This design was run with modified .lib files in place of the original ASAP7 PDK's. Gate delays, capacitances and power were changed (see the excerpt below), so these are not the results of the original ASAP7. The PDK's .lef, .gds and wire RC files are unchanged.

==> config.mk <==
export PLATFORM = asap7
export DESIGN_NAME = dp_memory_arbiter
export DESIGN_NICKNAME = d
export VERILOG_FILES = /design/src/rtl/dp_memory_arbiter.sv
export SDC_FILE = /design/constraint.sdc
export NUM_CORES = 1
export LEC_CHECK = 0
export ABC_AREA = 1
export BUFFER_PORTS_ARGS = -buffer_cell BUFx3_ASAP7_75t_R
export CORE_ASPECT_RATIO = 2
export CORE_MARGIN = 1
export CORE_UTILIZATION = 52
export CORNER = TC
export CTS_BUF_LIST = BUFx16f_ASAP7_75t_R
export CTS_CLUSTER_SIZE = 24
export DETAILED_ROUTE_END_ITERATION = 7
export PLACE_DENSITY = 0.89
export SYNTH_ARGS = -nofsm -noshare
export SYNTH_HDL_FRONTEND = slang
export SYNTH_SLANG_ARGS = --single-unit
export TC_NLDM_LIB_FILES = /design/modified/asap7sc7p5t_AO_RVT_TT_nldm_211120.lib /design/modified/asap7sc7p5t_INVBUF_RVT_TT_nldm_220122.lib /design/modified/asap7sc7p5t_OA_RVT_TT_nldm_211120.lib /design/modified/asap7sc7p5t_SIMPLE_RVT_TT_nldm_211120.lib /design/modified/asap7sc7p5t_SEQ_RVT_TT_nldm_220123.lib
export TNS_END_PERCENT = 30
==> constraint.sdc <==
# times in ps, capacitances in fF
create_clock -name clk_i -period 300 [get_ports clk_i]
set_input_delay 60 -clock clk_i [delete_from_list [all_inputs] [get_ports clk_i]]
set_output_delay 60 -clock clk_i [all_outputs]
set_load 1 [all_outputs]
==> src/rtl/dp_memory_arbiter.sv <==
// Two-requester arbiter onto a dual-port memory: writes on port A, reads on port B.
// Latency: grant and memory strobes combinational in the handshake cycle; read data one cycle later.
// Backpressure: m*_ready drops for the non-priority requester on same-type or same-address conflicts.
module dp_memory_arbiter #(
    parameter int ADDRESS_WIDTH = 13,
    parameter int DATA_WIDTH    = 32
) (
    input  logic                     clk_i,
    input  logic                     rst_i,

    input  logic                     m0_valid_i,
    output logic                     m0_ready_o,
    input  logic                     m0_we_i,
    input  logic [ADDRESS_WIDTH-1:0] m0_addr_i,
    input  logic [DATA_WIDTH-1:0]    m0_wdata_i,
    output logic                     m0_rvalid_o,
    output logic [DATA_WIDTH-1:0]    m0_rdata_o,

    input  logic                     m1_valid_i,
    output logic                     m1_ready_o,
    input  logic                     m1_we_i,
    input  logic [ADDRESS_WIDTH-1:0] m1_addr_i,
    input  logic [DATA_WIDTH-1:0]    m1_wdata_i,
    output logic                     m1_rvalid_o,
    output logic [DATA_WIDTH-1:0]    m1_rdata_o,

    output logic                     mem_ce_a_o,
    output logic                     mem_we_o,
    output logic [ADDRESS_WIDTH-1:0] mem_addr_a_o,
    output logic [DATA_WIDTH-1:0]    mem_datain_o,
    output logic                     mem_ce_b_o,
    output logic                     mem_re_o,
    output logic [ADDRESS_WIDTH-1:0] mem_addr_b_o,
    input  logic [DATA_WIDTH-1:0]    mem_dataout_i
);

    // Priority pointer: value is the requester that wins the next contended cycle.
    logic ptr_q, ptr_d;
    logic gnt0, gnt1;
    logic wr0, wr1, rd0, rd1;

    // Read-return tracking: one outstanding read per cycle, tagged with its owner.
    logic rd_vld_q, rd_vld_d;
    logic rd_id_q, rd_id_d;
    logic [DATA_WIDTH-1:0] rdata0_q, rdata1_q;

    // Arbitration: a write and a read to different addresses can share the two ports;
    // anything else with both requesters valid goes to the pointer holder and flips it.
    always_comb begin
        gnt0  = 1'b0;
        gnt1  = 1'b0;
        ptr_d = ptr_q;
        if (m0_valid_i && m1_valid_i) begin
            if ((m0_we_i != m1_we_i) && (m0_addr_i != m1_addr_i)) begin
                gnt0 = 1'b1;
                gnt1 = 1'b1;
            end else begin
                gnt0  = ~ptr_q;
                gnt1  = ptr_q;
                ptr_d = ~ptr_q;
            end
        end else begin
            gnt0 = m0_valid_i;
            gnt1 = m1_valid_i;
        end
        if (rst_i) begin
            gnt0  = 1'b0;
            gnt1  = 1'b0;
            ptr_d = 1'b0;
        end
    end

    // Port steering: granted write onto port A, granted read onto port B.
    always_comb begin
        wr0          = gnt0 & m0_we_i;
        wr1          = gnt1 & m1_we_i;
        rd0          = gnt0 & ~m0_we_i;
        rd1          = gnt1 & ~m1_we_i;
        mem_ce_a_o   = wr0 | wr1;
        mem_we_o     = wr0 | wr1;
        mem_addr_a_o = wr1 ? m1_addr_i  : m0_addr_i;
        mem_datain_o = wr1 ? m1_wdata_i : m0_wdata_i;
        mem_ce_b_o   = rd0 | rd1;
        mem_re_o     = rd0 | rd1;
        mem_addr_b_o = rd1 ? m1_addr_i  : m0_addr_i;
        rd_vld_d     = rd0 | rd1;
        rd_id_d      = rd1;
    end

    assign m0_ready_o = gnt0;
    assign m1_ready_o = gnt1;

    // Return path: the memory answers one cycle after the strobe, so data passes straight
    // through in the pulse cycle and is held afterwards. Reset masks a read still in flight.
    always_comb begin
        m0_rvalid_o = rd_vld_q & ~rd_id_q & ~rst_i;
        m1_rvalid_o = rd_vld_q &  rd_id_q & ~rst_i;
        m0_rdata_o  = rst_i ? '0 : (m0_rvalid_o ? mem_dataout_i : rdata0_q);
        m1_rdata_o  = rst_i ? '0 : (m1_rvalid_o ? mem_dataout_i : rdata1_q);
    end

    // State update: pointer, read tracking and held read data.
    always_ff @(posedge clk_i) begin
        if (rst_i) begin
            ptr_q    <= 1'b0;
            rd_vld_q <= 1'b0;
            rd_id_q  <= 1'b0;
            rdata0_q <= '0;
            rdata1_q <= '0;
        end else begin
            ptr_q    <= ptr_d;
            rd_vld_q <= rd_vld_d;
            rd_id_q  <= rd_id_d;
            if (m0_rvalid_o) rdata0_q <= mem_dataout_i;
            if (m1_rvalid_o) rdata1_q <= mem_dataout_i;
        end
    end

endmodule

==> asap7_excerpts/config.mk <==
# Excerpt of asap7/config.mk
# The design's config.mk overrides what is set with ?=.
export DONT_USE_CELLS          = *x1p*_ASAP7* *xp*_ASAP7*
export DONT_USE_CELLS          += SDF* ICG*
export IO_PLACER_H             ?= M4
export IO_PLACER_V             ?= M5
export PLACE_DENSITY ?= 0.60
export MIN_ROUTING_LAYER       ?= M2
export MIN_CLK_ROUTING_LAYER   ?= M4
export MAX_ROUTING_LAYER       ?= M7
==> asap7_excerpts/tech.lef <==
# Excerpt of asap7/lef/asap7_tech_1x_201209.lef
LAYER M1
  TYPE ROUTING ;
  DIRECTION VERTICAL ;
  PITCH 0.036 ;
  WIDTH 0.018 ;
END M1
LAYER M2
  TYPE ROUTING ;
  DIRECTION HORIZONTAL ;
  WIDTH 0.018 ;
  PITCH 0.045 0.036 ;
END M2
LAYER M3
  TYPE ROUTING ;
  DIRECTION VERTICAL ;
  PITCH 0.036 ;
  WIDTH 0.018 ;
END M3
LAYER M4
  TYPE ROUTING ;
  DIRECTION HORIZONTAL ;
  PITCH 0.048 ;
  WIDTH 0.024 ;
END M4
LAYER M5
  TYPE ROUTING ;
  DIRECTION VERTICAL ;
  PITCH 0.048 ;
  WIDTH 0.024 ;
END M5
LAYER M6
  TYPE ROUTING ;
  DIRECTION HORIZONTAL ;
  PITCH 0.064 ;
  WIDTH 0.032 ;
END M6
LAYER M7
  TYPE ROUTING ;
  DIRECTION VERTICAL ;
  PITCH 0.064 ;
  WIDTH 0.032 ;
  TYPE ROUTING ;
  DIRECTION VERTICAL ;
END M7
# Excerpt of asap7/lef/asap7sc7p5t_28_R_1x_220121a.lef
SITE asap7sc7p5t
  CLASS CORE ;
  SIZE 0.054 BY 0.270 ;
END asap7sc7p5t
==> asap7_excerpts/setRC.tcl <==
# Excerpt of asap7/setRC.tcl
# kohm/um and fF/um, for estimates until the routed wires are extracted.
set_layer_rc -layer M2 -resistance 4.62311E-02 -capacitance 1.84542E-01
set_layer_rc -layer M3 -resistance 3.63251E-02 -capacitance 1.53955E-01
set_layer_rc -layer M4 -resistance 2.03083E-02 -capacitance 1.89434E-01
set_layer_rc -layer M5 -resistance 1.93005E-02 -capacitance 1.71593E-01
set_layer_rc -layer M6 -resistance 1.18619E-02 -capacitance 1.76146E-01
set_layer_rc -layer M7 -resistance 1.25311E-02 -capacitance 1.47030E-01
set_wire_rc -signal -resistance 3.23151E-02 -capacitance 1.73323E-01
set_wire_rc -clock -resistance 5.13971E-02 -capacitance 1.44549E-01
==> asap7_excerpts/modified/cells.lib <==
/* Modified .lib (not the original ASAP7 values) */
/* An excerpt, not the whole library; the values are the modified ones that the flow read. It holds,
   for a selection of cell families, the type with the most total area after synthesis (run 1). Some
   cells of the worst setup path after layout (run 1) are included. Some of that path's arcs have
   their delay table, with only the index points near the path's slews and loads. Of an arc's
   conditions, only those that set its delay on the path are kept. The other tables are samples, cut
   to their first index points. All files have the units and conditions of the first. Other cells,
   attributes and tables are omitted. */
/* /design/modified/asap7sc7p5t_AO_RVT_TT_nldm_211120.lib (modified) */
library (asap7sc7p5t_AO_RVT_TT_nldm_211120) {
  delay_model : table_lookup;
  capacitive_load_unit (1,ff);
  leakage_power_unit : "1pW";
  time_unit : "1ps";
  voltage_unit : "1V";
  nom_voltage : 0.7;
  lu_table_template (delay_template_7x7_x1) {
    variable_1 : input_net_transition;
    variable_2 : total_output_net_capacitance;
  }
  cell (AOI21x1_ASAP7_75t_R) {
    area : 0.11664;
    leakage_power () {
      value : 116.802;
    }
    pin (Y) {
      direction : output;
      function : "(!A1 * !B) + (!A2 * !B)";
      max_capacitance : 23.04;
      timing () {
        related_pin : "A1";
        timing_sense : negative_unate;
        timing_type : combinational;
        cell_rise (delay_template_7x7_x1) {
          index_1 ("5, 10, 20");
          index_2 ("2.88, 5.76");
          values ( \
            "11.2342, 18.0749", \
            "12.0368, 18.9113", \
            "13.577, 20.5173" \
          );
        }
      }
    }
    pin (A1) {
      direction : input;
      capacitance : 1.39065;
    }
    pin (A2) {
      direction : input;
      capacitance : 1.20411;
    }
    pin (B) {
      direction : input;
      capacitance : 1.41796;
    }
  }
}
/* /design/modified/asap7sc7p5t_INVBUF_RVT_TT_nldm_220122.lib (modified) */
library (asap7sc7p5t_INVBUF_RVT_TT_nldm_211120) {
  lu_table_template (delay_template_7x7_x1) {
    variable_1 : input_net_transition;
    variable_2 : total_output_net_capacitance;
  }
  cell (BUFx2_ASAP7_75t_R) {
    area : 0.0729;
    leakage_power () {
      value : 182.811;
    }
    pin (Y) {
      direction : output;
      function : "A";
      max_capacitance : 92.16;
    }
    pin (A) {
      direction : input;
      capacitance : 0.59305;
    }
  }
  cell (BUFx3_ASAP7_75t_R) {
    area : 0.08748;
    pin (Y) {
      direction : output;
      function : "A";
      max_capacitance : 92.16;
      timing () {
        related_pin : "A";
        timing_sense : positive_unate;
        timing_type : combinational;
        cell_rise (delay_template_7x7_x1) {
          index_1 ("5, 10, 20");
          index_2 ("1.44, 2.88");
          values ( \
            "10.1217, 11.7104", \
            "11.2913, 12.872", \
            "13.4635, 15.0286" \
          );
        }
      }
    }
    pin (A) {
      direction : input;
      capacitance : 0.698845;
    }
  }
  cell (INVx1_ASAP7_75t_R) {
    area : 0.04374;
    leakage_power () {
      value : 52.6936;
    }
    pin (Y) {
      direction : output;
      function : "!A";
      max_capacitance : 46.08;
      timing () {
        related_pin : "A";
        timing_sense : negative_unate;
        timing_type : combinational;
        cell_rise (delay_template_7x7_x1) {
          index_1 ("5, 10");
          index_2 ("0.72, 1.44, 2.88");
          values ( \
            "4.00615, 5.70792, 9.03379", \
            "5.04563, 6.73722, 10.0415" \
          );
        }
      }
    }
    pin (A) {
      direction : input;
      capacitance : 0.638526;
    }
  }
}
/* /design/modified/asap7sc7p5t_OA_RVT_TT_nldm_211120.lib (modified) */
library (asap7sc7p5t_OA_RVT_TT_nldm_211120) {
  lu_table_template (delay_template_7x7_x1) {
    variable_1 : input_net_transition;
    variable_2 : total_output_net_capacitance;
  }
  power_lut_template (power_template_7x7_x1) {
    variable_1 : input_transition_time;
    variable_2 : total_output_net_capacitance;
  }
  cell (OA211x2_ASAP7_75t_R) {
    area : 0.11664;
    leakage_power () {
      value : 123.588;
    }
    pin (Y) {
      direction : output;
      function : "(A1 * B * C) + (A2 * B * C)";
      max_capacitance : 92.16;
      timing () {
        related_pin : "A1";
        timing_sense : positive_unate;
        timing_type : combinational;
        cell_rise (delay_template_7x7_x1) {
          index_1 ("5, 10, 20");
          index_2 ("1.44, 2.88");
          values ( \
            "16.1505, 18.7208", \
            "17.0155, 19.589", \
            "18.9156, 21.4798" \
          );
        }
      }
      internal_power () {
        related_pin : "C";
        when : "(!A1 * A2 * B)";
        rise_power (power_template_7x7_x1) {
          index_1 ("5, 10");
          index_2 ("1.44, 2.88, 5.76");
          values ( \
            "0.313816, 0.324124, 0.337294", \
            "0.310529, 0.321069, 0.335144" \
          );
        }
      }
    }
    pin (A1) {
      direction : input;
      capacitance : 0.556425;
    }
    pin (A2) {
      direction : input;
      capacitance : 0.589275;
    }
    pin (B) {
      direction : input;
      capacitance : 0.448946;
    }
    pin (C) {
      direction : input;
      capacitance : 0.461078;
    }
  }
}
/* /design/modified/asap7sc7p5t_SIMPLE_RVT_TT_nldm_211120.lib (modified) */
library (asap7sc7p5t_SIMPLE_RVT_TT_nldm_211120) {
  lu_table_template (delay_template_7x7_x1) {
    variable_1 : input_net_transition;
    variable_2 : total_output_net_capacitance;
  }
  power_lut_template (power_template_7x7_x1) {
    variable_1 : input_transition_time;
    variable_2 : total_output_net_capacitance;
  }
  cell (NAND2x1_ASAP7_75t_R) {
    area : 0.08748;
    leakage_power () {
      value : 86.6737;
    }
    pin (Y) {
      direction : output;
      function : "(!A) + (!B)";
      max_capacitance : 46.08;
      timing () {
        related_pin : "A";
        timing_sense : negative_unate;
        timing_type : combinational;
        cell_rise (delay_template_7x7_x1) {
          index_1 ("5, 10");
          index_2 ("0.72, 1.44");
          values ( \
            "8.82053, 11.3401", \
            "10.2786, 12.8809" \
          );
        }
      }
    }
    pin (A) {
      direction : input;
      capacitance : 1.0991;
    }
    pin (B) {
      direction : input;
      capacitance : 1.09927;
    }
  }
  cell (NOR2x1_ASAP7_75t_R) {
    area : 0.08748;
    leakage_power () {
      value : 59.9058;
    }
    pin (Y) {
      direction : output;
      function : "(!A * !B)";
      max_capacitance : 46.08;
      timing () {
        related_pin : "A";
        timing_sense : negative_unate;
        timing_type : combinational;
        cell_fall (delay_template_7x7_x1) {
          index_1 ("5, 10, 20, 40");
          index_2 ("0.72, 1.44");
          values ( \
            "4.50565, 5.758", \
            "5.34449, 6.60414", \
            "6.96711, 8.37767", \
            "9.23569, 11.2148" \
          );
        }
      }
      timing () {
        related_pin : "B";
        timing_sense : negative_unate;
        timing_type : combinational;
        cell_fall (delay_template_7x7_x1) {
          index_1 ("20, 40, 80");
          index_2 ("2.88, 5.76");
          values ( \
            "10.1322, 14.9425", \
            "13.3642, 18.5608", \
            "17.9032, 24.8383" \
          );
        }
      }
      internal_power () {
        related_pin : "B";
        rise_power (power_template_7x7_x1) {
          index_1 ("5, 10");
          index_2 ("0.72, 1.44, 2.88");
          values ( \
            "0.25317, 0.258132, 0.261697", \
            "0.245144, 0.252778, 0.254896" \
          );
        }
      }
    }
    pin (A) {
      direction : input;
      capacitance : 1.0314;
    }
    pin (B) {
      direction : input;
      capacitance : 1.0477;
    }
  }
  cell (XOR2x1_ASAP7_75t_R) {
    area : 0.17496;
    leakage_power () {
      value : 273.844;
    }
    pin (Y) {
      direction : output;
      function : "(A * !B) + (!A * B)";
      max_capacitance : 46.08;
    }
    pin (A) {
      direction : input;
      capacitance : 1.61014;
    }
    pin (B) {
      direction : input;
      capacitance : 1.61393;
    }
  }
  cell (XOR2x2_ASAP7_75t_R) {
    area : 0.16038;
    pin (Y) {
      direction : output;
      function : "(A * !B) + (!A * B)";
      max_capacitance : 92.16;
      timing () {
        related_pin : "B";
        timing_sense : negative_unate;
        timing_type : combinational;
        when : "A";
        cell_rise (delay_template_7x7_x1) {
          index_1 ("10, 20");
          index_2 ("1.44, 2.88");
          values ( \
            "19.1939, 21.3167", \
            "21.1341, 23.2565" \
          );
        }
      }
    }
    pin (A) {
      direction : input;
      capacitance : 0.976087;
    }
    pin (B) {
      direction : input;
      capacitance : 1.03035;
    }
  }
}
/* /design/modified/asap7sc7p5t_SEQ_RVT_TT_nldm_220123.lib (modified) */
library (asap7sc7p5t_SEQ_RVT_TT_nldm_220123) {
  lu_table_template (delay_template_7x7) {
    variable_1 : input_net_transition;
    variable_2 : total_output_net_capacitance;
  }
  power_lut_template (passive_power_template_7x1) {
    variable_1 : input_transition_time;
  }
  cell (DFFHQNx1_ASAP7_75t_R) {
    area : 0.2916;
    leakage_power () {
      value : 275.684;
    }
    pin (QN) {
      direction : output;
      function : "IQN";
      max_capacitance : 46.08;
      timing () {
        related_pin : "CLK";
        timing_sense : non_unate;
        timing_type : rising_edge;
        cell_rise (delay_template_7x7) {
          index_1 ("5, 10");
          index_2 ("0.72, 1.44");
          values ( \
            "42.6659, 47.1002", \
            "44.2363, 48.6756" \
          );
        }
      }
    }
    pin (CLK) {
      direction : input;
      capacitance : 0.669378;
      internal_power () {
        when : "(!D * !QN)";
        fall_power (passive_power_template_7x1) {
          index_1 ("5, 10");
          values ( \
            "0.654174, 0.650262" \
          );
        }
      }
    }
    pin (D) {
      direction : input;
      capacitance : 0.787939;
    }
    ff (IQN,IQNN) {
      clocked_on : "CLK";
      next_state : "!D";
    }
  }
}
(results with the modified .lib)
# Cells and area after synthesis (run 1), for the excerpt's cell types
# synth_cell_usage
cell,n,total_area_um2
DFFHQNx1,67,19.537
NOR2x1,128,11.197
OA211x2,64,7.465
NAND2x1,68,5.949
BUFx2,28,2.041
XOR2x1,8,1.400
XOR2x2,6,0.962
INVx1,16,0.700
BUFx3,5,0.437
AOI21x1,1,0.117
other types (10),83,14.522
all cells,474,64.327

# Slew, load and delay along the final worst setup path (run 1)
# Extracted parasitics: loads include the wires, and delays are computed at the effective capacitance, not at the whole load.
# layout_path_start
path_kind,input-to-output
input_arrival_ps,60.0
# layout_arcs
cell,pins,edges,input_wire_delay_ps,input_slew_ps,load_cap_fF,cell_delay_ps
BUFx3,A->Y,fall->fall,0.1,0.2,5.38,13.1
XOR2x2,B->Y,fall->rise,0.7,12.0,1.10,19.1
NOR2x1,A->Y,rise->fall,0.1,6.2,0.69,4.6
INVx1,A->Y,fall->rise,0.0,5.1,1.37,5.5
NOR3x1,B->Y,rise->fall,0.1,8.5,1.73,7.6
AOI21x1,A1->Y,fall->rise,0.3,11.1,4.76,16.4
NOR2x1,B->Y,rise->fall,0.5,29.8,5.55,16.2
NOR3x2,A->Y,fall->rise,0.3,23.7,8.75,14.7
BUFx10,A->Y,rise->rise,0.9,25.2,29.23,22.7
NOR2x1,A->Y,rise->fall,3.2,26.0,0.95,8.1
INVx1,A->Y,fall->rise,0.1,7.9,1.68,6.8
BUFx3,A->Y,rise->rise,0.1,10.3,1.24,11.1
# layout_capture
arrival_time_ps,212.6
required_ps,240.0
slack_ps,27.4

(results with the modified .lib)
==> out/results.txt, run 1 <==
H-Tree Depth: 3
status: finished, final reports clean
share of post-route cells with drive strength above 1: 52.4%
Mapped Cells: 474
die area: 175 um^2
Placer Congestion: 0.602
max cap viols: 0
antenna fix cells: 0
fin nets: 839
leading area contributor after synthesis: DFFHQNx1
router iterations before antenna repair: 4
largest net degree at the start of global routing: 66
TNS Setup: 0 ps
IO Count: 258
R2R Setup Slk: 124 ps
Compound-Gate Fraction of Synth Area: 12.0%
CP required: 240 ps
Bufs on Longest Clock Path: 2
Worst-Skew Late Latency: 31 ps
Static Leak: 95.0 nW
Routed M3 length: 857 um
Crit-path slowest cell: BUFx10
CTS Buf Count: 9
Hold Slack: 37.1 ps
critical path peak fanout: 25
hold buffer count at CTS: 0
# setup viols final: 0
Post-Syn Area: 64.3 um^2
clock root buffer: BUFx16f
XOR/XNOR Fraction of Synth Area: 3.92%
Worst R2R Start: rd_id_q
Buffers & Inverters on Critical Path: 5
global route overflow: 0
RR Endpoint: rdata0_q[6]
worst hold path depth: 2
synth warn: 1
wire length on M4: 221 um
DRT Wirelength: 1660 um
Max Used Layer: M5
via-per-instance ratio: 6.10
simple-gate area share of the yosys netlist: 46.6%
CTS clk-pin slew, worst paths: 8 ps
top-count cell post-synth: NOR2x1
RSZ-0062 raised after global routing: no
hold_sp: rst_i
Critical Path Most Common Cell: NOR2x1
wire per inst: 2.00 um
top cells by area, synth: DFFHQNx1, NOR2x1, NOR3x1, OA211x2, NAND2x1
measured slew at the worst slew-check pin: 121 ps
Min-Delay Path Class: primary input to flop
Layout area overhead: 43.3%
Remaining DRCs: 0
Tot GR Track Use: 11.4%
clock sink count: 67
post-DP HPWL: 1360 um
first-pass GRT wire length: 2600 um
Die Y-Extent: 17.7 um
minimum clock period: 273 ps
vias: 5060
CP Capture Type: output pin
largest family of logic cells by synthesized area: simple AND/OR/NAND/NOR gates
Mapped Nets: 602
Netlist cell types: 20
Worst path max stage delay: 23 ps
crit path from: m1_addr_i[11]
crit path launch type: primary input
vias in the first global route: 5226
top cell type's share of synthesized area: 30.4%
P per Cell Area: 13400 mW/mm^2
maximum clock rate: 3670 MHz
Worst slew margin: 62.1%
VDD IR max: 5.96 mV
antenna-violating nets left: 0
WHS Endpoint: ptr_q
Final Skew: 1.78 ps
total power: 1.24 mW
most frequent cells after synthesis: NOR2x1, NAND2x1, DFFHQNx1, OA211x2, NOR3x1
crit-path cells: BUFx3, XOR2x2, NOR2x1, INVx1, NOR3x1, AOI21x1, NOR2x1, NOR3x2, BUFx10, NOR2x1, INVx1, BUFx3
Top delay family on crit path: buffers and inverters
Post-CTS Resized: 0
M2 wire length: 469 um
register area share after synthesis: 30.4%
fraction of registers with async set or reset after synthesis: 0%
crit path kind: primary input to output pin
Synth Flop Type: DFFHQNx1
Die W: 9.86 um
WP data arrival: 213 ps
post-synthesis area per instance: 0.136 um^2
Core ar.: 121 um^2
row cnt: 57
Final Max Slew Viols: 0
Hold Violations, Final: 0
CTS tree: built
Adder-Cell Fraction of Synth Area: 0%
Yosys reg bits: 67
Post-CTS Setup Bufs: 0
Worst Reg-to-Reg Cells: 6
Port Buffers: 257
Final period util: 90.9%
Starting Density: 53.4%
initial drt markers: 145
worst max path at each step:
stage	to	slack [ps]	depth (start not counted)
2_1_floorplan	mem_addr_b_o[10]	58	9
3_3_place_gp	mem_we_o	30	12
4_1_cts	mem_ce_a_o	27	12
5_1_grt	mem_ce_a_o	19	12
6_report	mem_ce_a_o	27	12
3_5_place_dp	mem_ce_a_o	28	12
flip-flops by register name, indices dropped and copies added (netlist names):
| name | cells |
|---|---|
| rdata0_q | 32 |
| rdata1_q | 32 |
| ptr_q | 1 |
| rd_id_q | 1 |
| rd_vld_q | 1 |
metrics by stage:
step                worst slack, ps  instance area, um^2  cells  util, %
finish                         27.4                 92.2    829     76.5
global route                   18.8                 92.2    829     76.5
CTS                            27.2                 92.2    829     76.5
detailed placement             28.0                 87.8    814     72.9
global placement               29.7                 87.8    814     72.9
floorplan                      57.9                 64.3    474        -
per-layer routing:
metal / vias up / track usage [%]
M7: - / 0
M6: 0 / 0
M5: 0 / 5.06
M4: 122 / 7.03
M3: 389 / 24.2
M2: 2535 / 19.4
M1: 2014 / -
where the power goes:
part	total (mW)	switching, mW	leakage [nW]	internal (mW)
Sequential	0.336	0.00678	17.9	0.329
Combinational	0.307	0.116	69.1	0.190
Clock	0.596	0.158	8.11	0.438
Total	1.24	0.281	95.0	0.958
placed cells by master (no fill, tap or decap), drive strengths merged:
cell / n
DFFHQN: 67
BUF: 278
INV: 19
OAI21: 1
XNOR2: 1
OA211: 64
NOR3: 63
XOR2: 14
NAND2: 68
CKINVDC: 2
NOR2: 137
AOI21: 1
area by class of cell:
type / count / area (um^2)
Clock buffer: 11 / 3.53
Fill cell: 568 / 28.3
Multi-Input combinational cell: 349 / 40.2
Sequential cell: 67 / 19.5
Clock inverter: 4 / 0.875
Timing Repair Buffer: 267 / 23.9
Inverter: 17 / 0.773
Tap cell: 114 / 3.32
logic make-up after synthesis:
group / Yosys count
AOI/OAI and AO/OA: 66
and+or+nand+nor: 268
buffers and inverters: 58
DFF: 67
xor gates and xnor gates: 15
worst reg2reg max path: stages, from the launching register on:
cell      delay (ps)
DFFHQNx1          50
INVx1              8
NOR2x1             5
INVx1              5
BUFx6f            18
NAND2x1           56
OA211x2           21
Power figures use the tool's default switching activity.
==> run 2, diff against run 1 <==
- CTS_BUF_LIST: BUFx16f_ASAP7_75t_R -> BUFx8_ASAP7_75t_R BUFx16f_ASAP7_75t_R
(results with the modified .lib)
==> run 2 against run 1 <==
Compared with the run above: combinational power barely moved; critical path depth did not move; clock skew rose by 0.31 ps; global-route usage fell by 0.14 points; via count fell by 0.73%; die area did not move; non-clock buffer count did not move; fmax barely moved.
==> out/results.txt, run 2 (same netlist as run 1, synthesis figures left out) <==
critical path peak fanout: 25
antenna-violating nets left: 0
wire per inst: 1.98 um
Layout area overhead: 41.3%
final core occ: 75.4%
CTS clk-pin slew, worst paths: 12 ps
IO Count: 258
Placer Congestion: 0.602
Post-CTS Setup Bufs: 0
Crit-path slowest cell: BUFx10
Die W: 9.86 um
Final Max Slew Viols: 0
minimum clock period: 273 ps
Starting Density: 53.4%
Post-CTS Resized: 0
vias: 5023
TNS Setup: 0 ps
router iterations before antenna repair: 4
RSZ-0062 raised after global routing: no
post-DP HPWL: 1360 um
sw frac: 24.9%
measured slew at the worst slew-check pin: 107 ps
Tot GR Track Use: 11.3%
hold_sp: rst_i
P per Cell Area: 11400 mW/mm^2
Worst R2R Start: rd_id_q
Final period util: 90.9%
# setup viols final: 0
row cnt: 57
pre-CTS setup slack: 28.0 ps
Final Skew: 2.09 ps
clock root buffer: BUFx8
die area: 175 um^2
largest net degree at the start of global routing: 66
H-Tree Depth: 3
total power: 1.04 mW
CP required: 240 ps
Remaining DRCs: 0
DRT Wirelength: 1640 um
crit path launch type: primary input
hold buffer count at CTS: 0
Critical Path Most Common Cell: NOR2x1
crit path kind: primary input to output pin
via-per-instance ratio: 6.06
VDD IR max: 4.46 mV
WP data arrival: 213 ps
Die Y-Extent: 17.7 um
Hold Violations, Final: 0
fin nets: 839
Port Buffers: 257
Seq pwr share: 32.1%
Logic pwr share: 29.5%
setup ws final: 27.4 ps
Worst path max stage delay: 23 ps
Worst-Skew Late Latency: 35 ps
first-pass GRT wire length: 2580 um
CTS Buf Count: 9
max cap viols: 0
maximum clock rate: 3670 MHz
Bufs on Longest Clock Path: 2
status: finished, final reports clean
Worst slew margin: 66.4%
clock sink count: 67
largest registers: rdata0_q x32, rdata1_q x32
global route overflow: 0
share of post-route cells with drive strength above 1: 52.4%
crit path from: m1_addr_i[11]
internal power: 780 uW
antenna fix cells: 0
vias in the first global route: 5227
switching power: 259 uW
initial drt markers: 135
most common cell after layout, fill and taps aside: BUFx3
crit-path cells: BUFx3, XOR2x2, NOR2x1, INVx1, NOR3x1, AOI21x1, NOR2x1, NOR3x2, BUFx10, NOR2x1, INVx1, BUFx3
Core ar.: 121 um^2
commonest cells after routing, fill and taps aside: BUFx3, NOR2x1, NAND2x1
CTS tree: built
Static Leak: 91.7 nW
Min-Delay Path Class: primary input to flop
CP Capture Type: output pin
clock network power share: 38.4%
[run 2: area by class of cell]
class                           count  area, um^2
Inverter                           17       0.773
Timing Repair Buffer              267        23.9
Clock buffer                       11        2.22
Tap cell                          114        3.32
Fill cell                         585        29.6
Clock inverter                      4       0.875
Sequential cell                    67        19.5
Multi-Input combinational cell    349        40.2
[run 2: power groups by stage]
stage,Clock (mW),Combinational [mW],Sequential [mW]
global route,0.409,0.316,0.334
floorplan,0,0.157,0.341
CTS,0.401,0.308,0.334
detailed placement,0,0.307,0.342
finish,0.399,0.306,0.334
global placement,0,0.304,0.341
[run 2: worst paths after layout]
| kind | endpoint | slack (ps) | cells past startpoint |
|---|---|---|---|
| hold / removal | ptr_q | 32 | 2 |
| setup reg to reg | rdata0_q[6] | 135 | 6 |
| setup / recovery | mem_ce_a_o | 27 | 12 |
| hold reg to reg | rdata0_q[7] | 63 | 2 |
[run 2: critical path: cells and delay by family]
kind	cells	cell delay [ps]
xor gates and xnor gates	1	19
AOI/OAI and AO/OA	1	16
buffers and inverters	5	59
and+or+nand+nor	5	51
[run 2: stage by stage]
stage          hold slack [ps]  instances  cell area (um^2)
2_1_floorplan             60.2        474              64.3
3_3_place_gp              61.8        814              87.8
3_5_place_dp              62.7        814              87.8
4_1_cts                   31.8        829              90.9
5_1_grt                   30.7        829              90.9
6_report                  32.2        829              90.9
[run 2: per-layer routing]
metal	part of all wire (%)	global-route usage [%]	wire length (um)
M2	29	19.0	469
M3	52	23.9	848
M4	13	6.98	211
M5	6.6	5.09	108
M6	0	0	0
M7	0	0	0
==> run 3, diff against run 2 <==
- RECOVER_POWER: unset -> 50
(results with the modified .lib)
==> run 3 against run 2 <==
Compared with the run above: first-iteration DRC count is 13% lower; fmax fell by 1.1%; flip-flop and latch count did not move; sequential share of layout area is 0.12 points higher; worst hold slack better by 3.2 ps; via count is 0.34% lower; die area unchanged; final cell count did not move; global-route usage stayed put; register-to-register slack gained 5 ps; core utilization decreased by 0.41 points; non-clock buffer count stayed put; largest power group unchanged.
==> out/results.txt, run 3 (same netlist as run 1, synthesis figures left out) <==
global route overflow: 0
crit path from: m1_addr_i[11]
Worst R2R Start: rd_id_q
Placer Congestion: 0.602
antenna-violating nets left: 0
vias: 5006
fin nets: 839
total power: 1.04 mW
maximum clock rate: 3630 MHz
Layout area overhead: 40.5%
CTS tree: built
final core occ: 75.0%
Bufs on Longest Clock Path: 2
first-pass GRT wire length: 2580 um
WP data arrival: 216 ps
H-Tree Depth: 3
post-DP HPWL: 1360 um
Port Buffers: 257
M2 wire length: 474 um
P per Cell Area: 11500 mW/mm^2
initial drt markers: 117
Worst Reg-to-Reg Cells: 6
# setup viols final: 0
wire length on M4: 209 um
Die W: 9.86 um
crit-path cells: BUFx2, XOR2x2, NOR2x1, INVx1, NOR3x1, AOI21x1, NOR2x1, NOR3x2, BUFx10, NOR2x1, INVx1, BUFx3
Static Leak: 89.0 nW
status: finished, final reports clean
hold buffer count at CTS: 0
Post-CTS Setup Bufs: 0
clock sink count: 67
most common cell after layout, fill and taps aside: BUFx3
TNS Setup: 0 ps
Die Y-Extent: 17.7 um
Worst path max stage delay: 23 ps
wire per inst: 1.98 um
CTS Buf Count: 9
minimum clock period: 276 ps
Hold Slack: 35.4 ps
Final period util: 91.9%
R2R Setup Slk: 140 ps
Starting Density: 53.4%
FF+latch area: 19.5 um^2
Final Skew: 2.06 ps
CP Capture Type: output pin
largest net degree at the start of global routing: 66
RSZ-0062 raised after global routing: no
DRT Wirelength: 1640 um
Tot GR Track Use: 11.3%
Layout fillers: 609
Min-Delay Path Class: primary input to flop
critical path peak fanout: 25
Crit-path slowest cell: BUFx10
RR Endpoint: rdata0_q[6]
Critical Path Sink: mem_ce_a_o
Hold Violations, Final: 0
area occupied by multi-input gates: 40.2 um^2
Core ar.: 121 um^2
DP Area: 87.8 um^2
router iterations before antenna repair: 4
Worst slew margin: 56.1%
share of post-route cells with drive strength above 1: 52.4%
CTS clk-pin slew, worst paths: 12 ps
cell area after layout: 90.4 um^2
antenna fix cells: 0
worst hold path depth: 2
IO Count: 258
Post-CTS Resized: 0
Routed M3 length: 847 um
Remaining DRCs: 0
Finished Layout Cells: 829
via-per-instance ratio: 6.04
clock root buffer: BUFx8
Critical Path Most Common Cell: NOR2x1
crit path kind: primary input to output pin
CP required: 240 ps
VDD IR max: 4.45 mV
measured slew at the worst slew-check pin: 141 ps
pre-CTS setup slack: 28.0 ps
Final Max Slew Viols: 0
Worst-Skew Late Latency: 35 ps
crit path launch type: primary input
Post-Place Cells: 814
row cnt: 57
max cap viols: 0
die area: 175 um^2
setup ws final: 24.2 ps
commonest cells after routing, fill and taps aside: BUFx3, NOR2x1, NAND2x1
largest registers: rdata0_q x32, rdata1_q x32
vias in the first global route: 5227
[run 3: cell types whose count changed in the layout (fill, tap and decap cells not counted)]
cell / before / now
BUFx2: 0 / 34
BUFx3: 259 / 225
[run 3: worst min path at each step]
| stage | startpoint | end | slack, ps |
|---|---|---|---|
| finish | rst_i | ptr_q | 35 |
| global route | rst_i | ptr_q | 34 |
| CTS | rst_i | ptr_q | 32 |
| detailed placement | rdata1_q[7] | rdata1_q[7] | 63 |
| global placement | ptr_q | ptr_q | 62 |
| floorplan | ptr_q | ptr_q | 60 |
[run 3: critical path: cells and delay by family]
family	cells	cell delay, ps
compound gates	1	16
buf+inv	5	62
simple gates	5	51
xor+xnor	1	20
[run 3: cell type report]
cell class | count | share of cell area, %
Sequential cell | 67 | 21.6
Timing Repair Buffer | 267 | 25.9
Inverter | 17 | 0.855
Multi-Input combinational cell | 349 | 44.5
Tap cell | 114 | 3.68
Clock buffer | 11 | 2.45
Clock inverter | 4 | 0.968
[run 3: where the power goes]
part / leakage (nW) / total, mW / internal [mW] / switching (mW)
clock: 4.82 / 0.399 / 0.264 / 0.136
sequential: 17.9 / 0.334 / 0.327 / 0.00676
combinational: 66.3 / 0.304 / 0.188 / 0.116
[run 3: routing by layer]
| metal | part of all wire [%] | up-vias | GRT usage [%] |
|---|---|---|---|
| M2 | 29 | 2526 | 19.0 |
| M6 | 0 | 0 | 0 |
| M7 | 0 | - | 0 |
| M5 | 6.4 | 0 | 5.09 |
| M4 | 13 | 122 | 6.98 |
| M1 | - | 2013 | - |
| M3 | 52 | 345 | 23.9 |
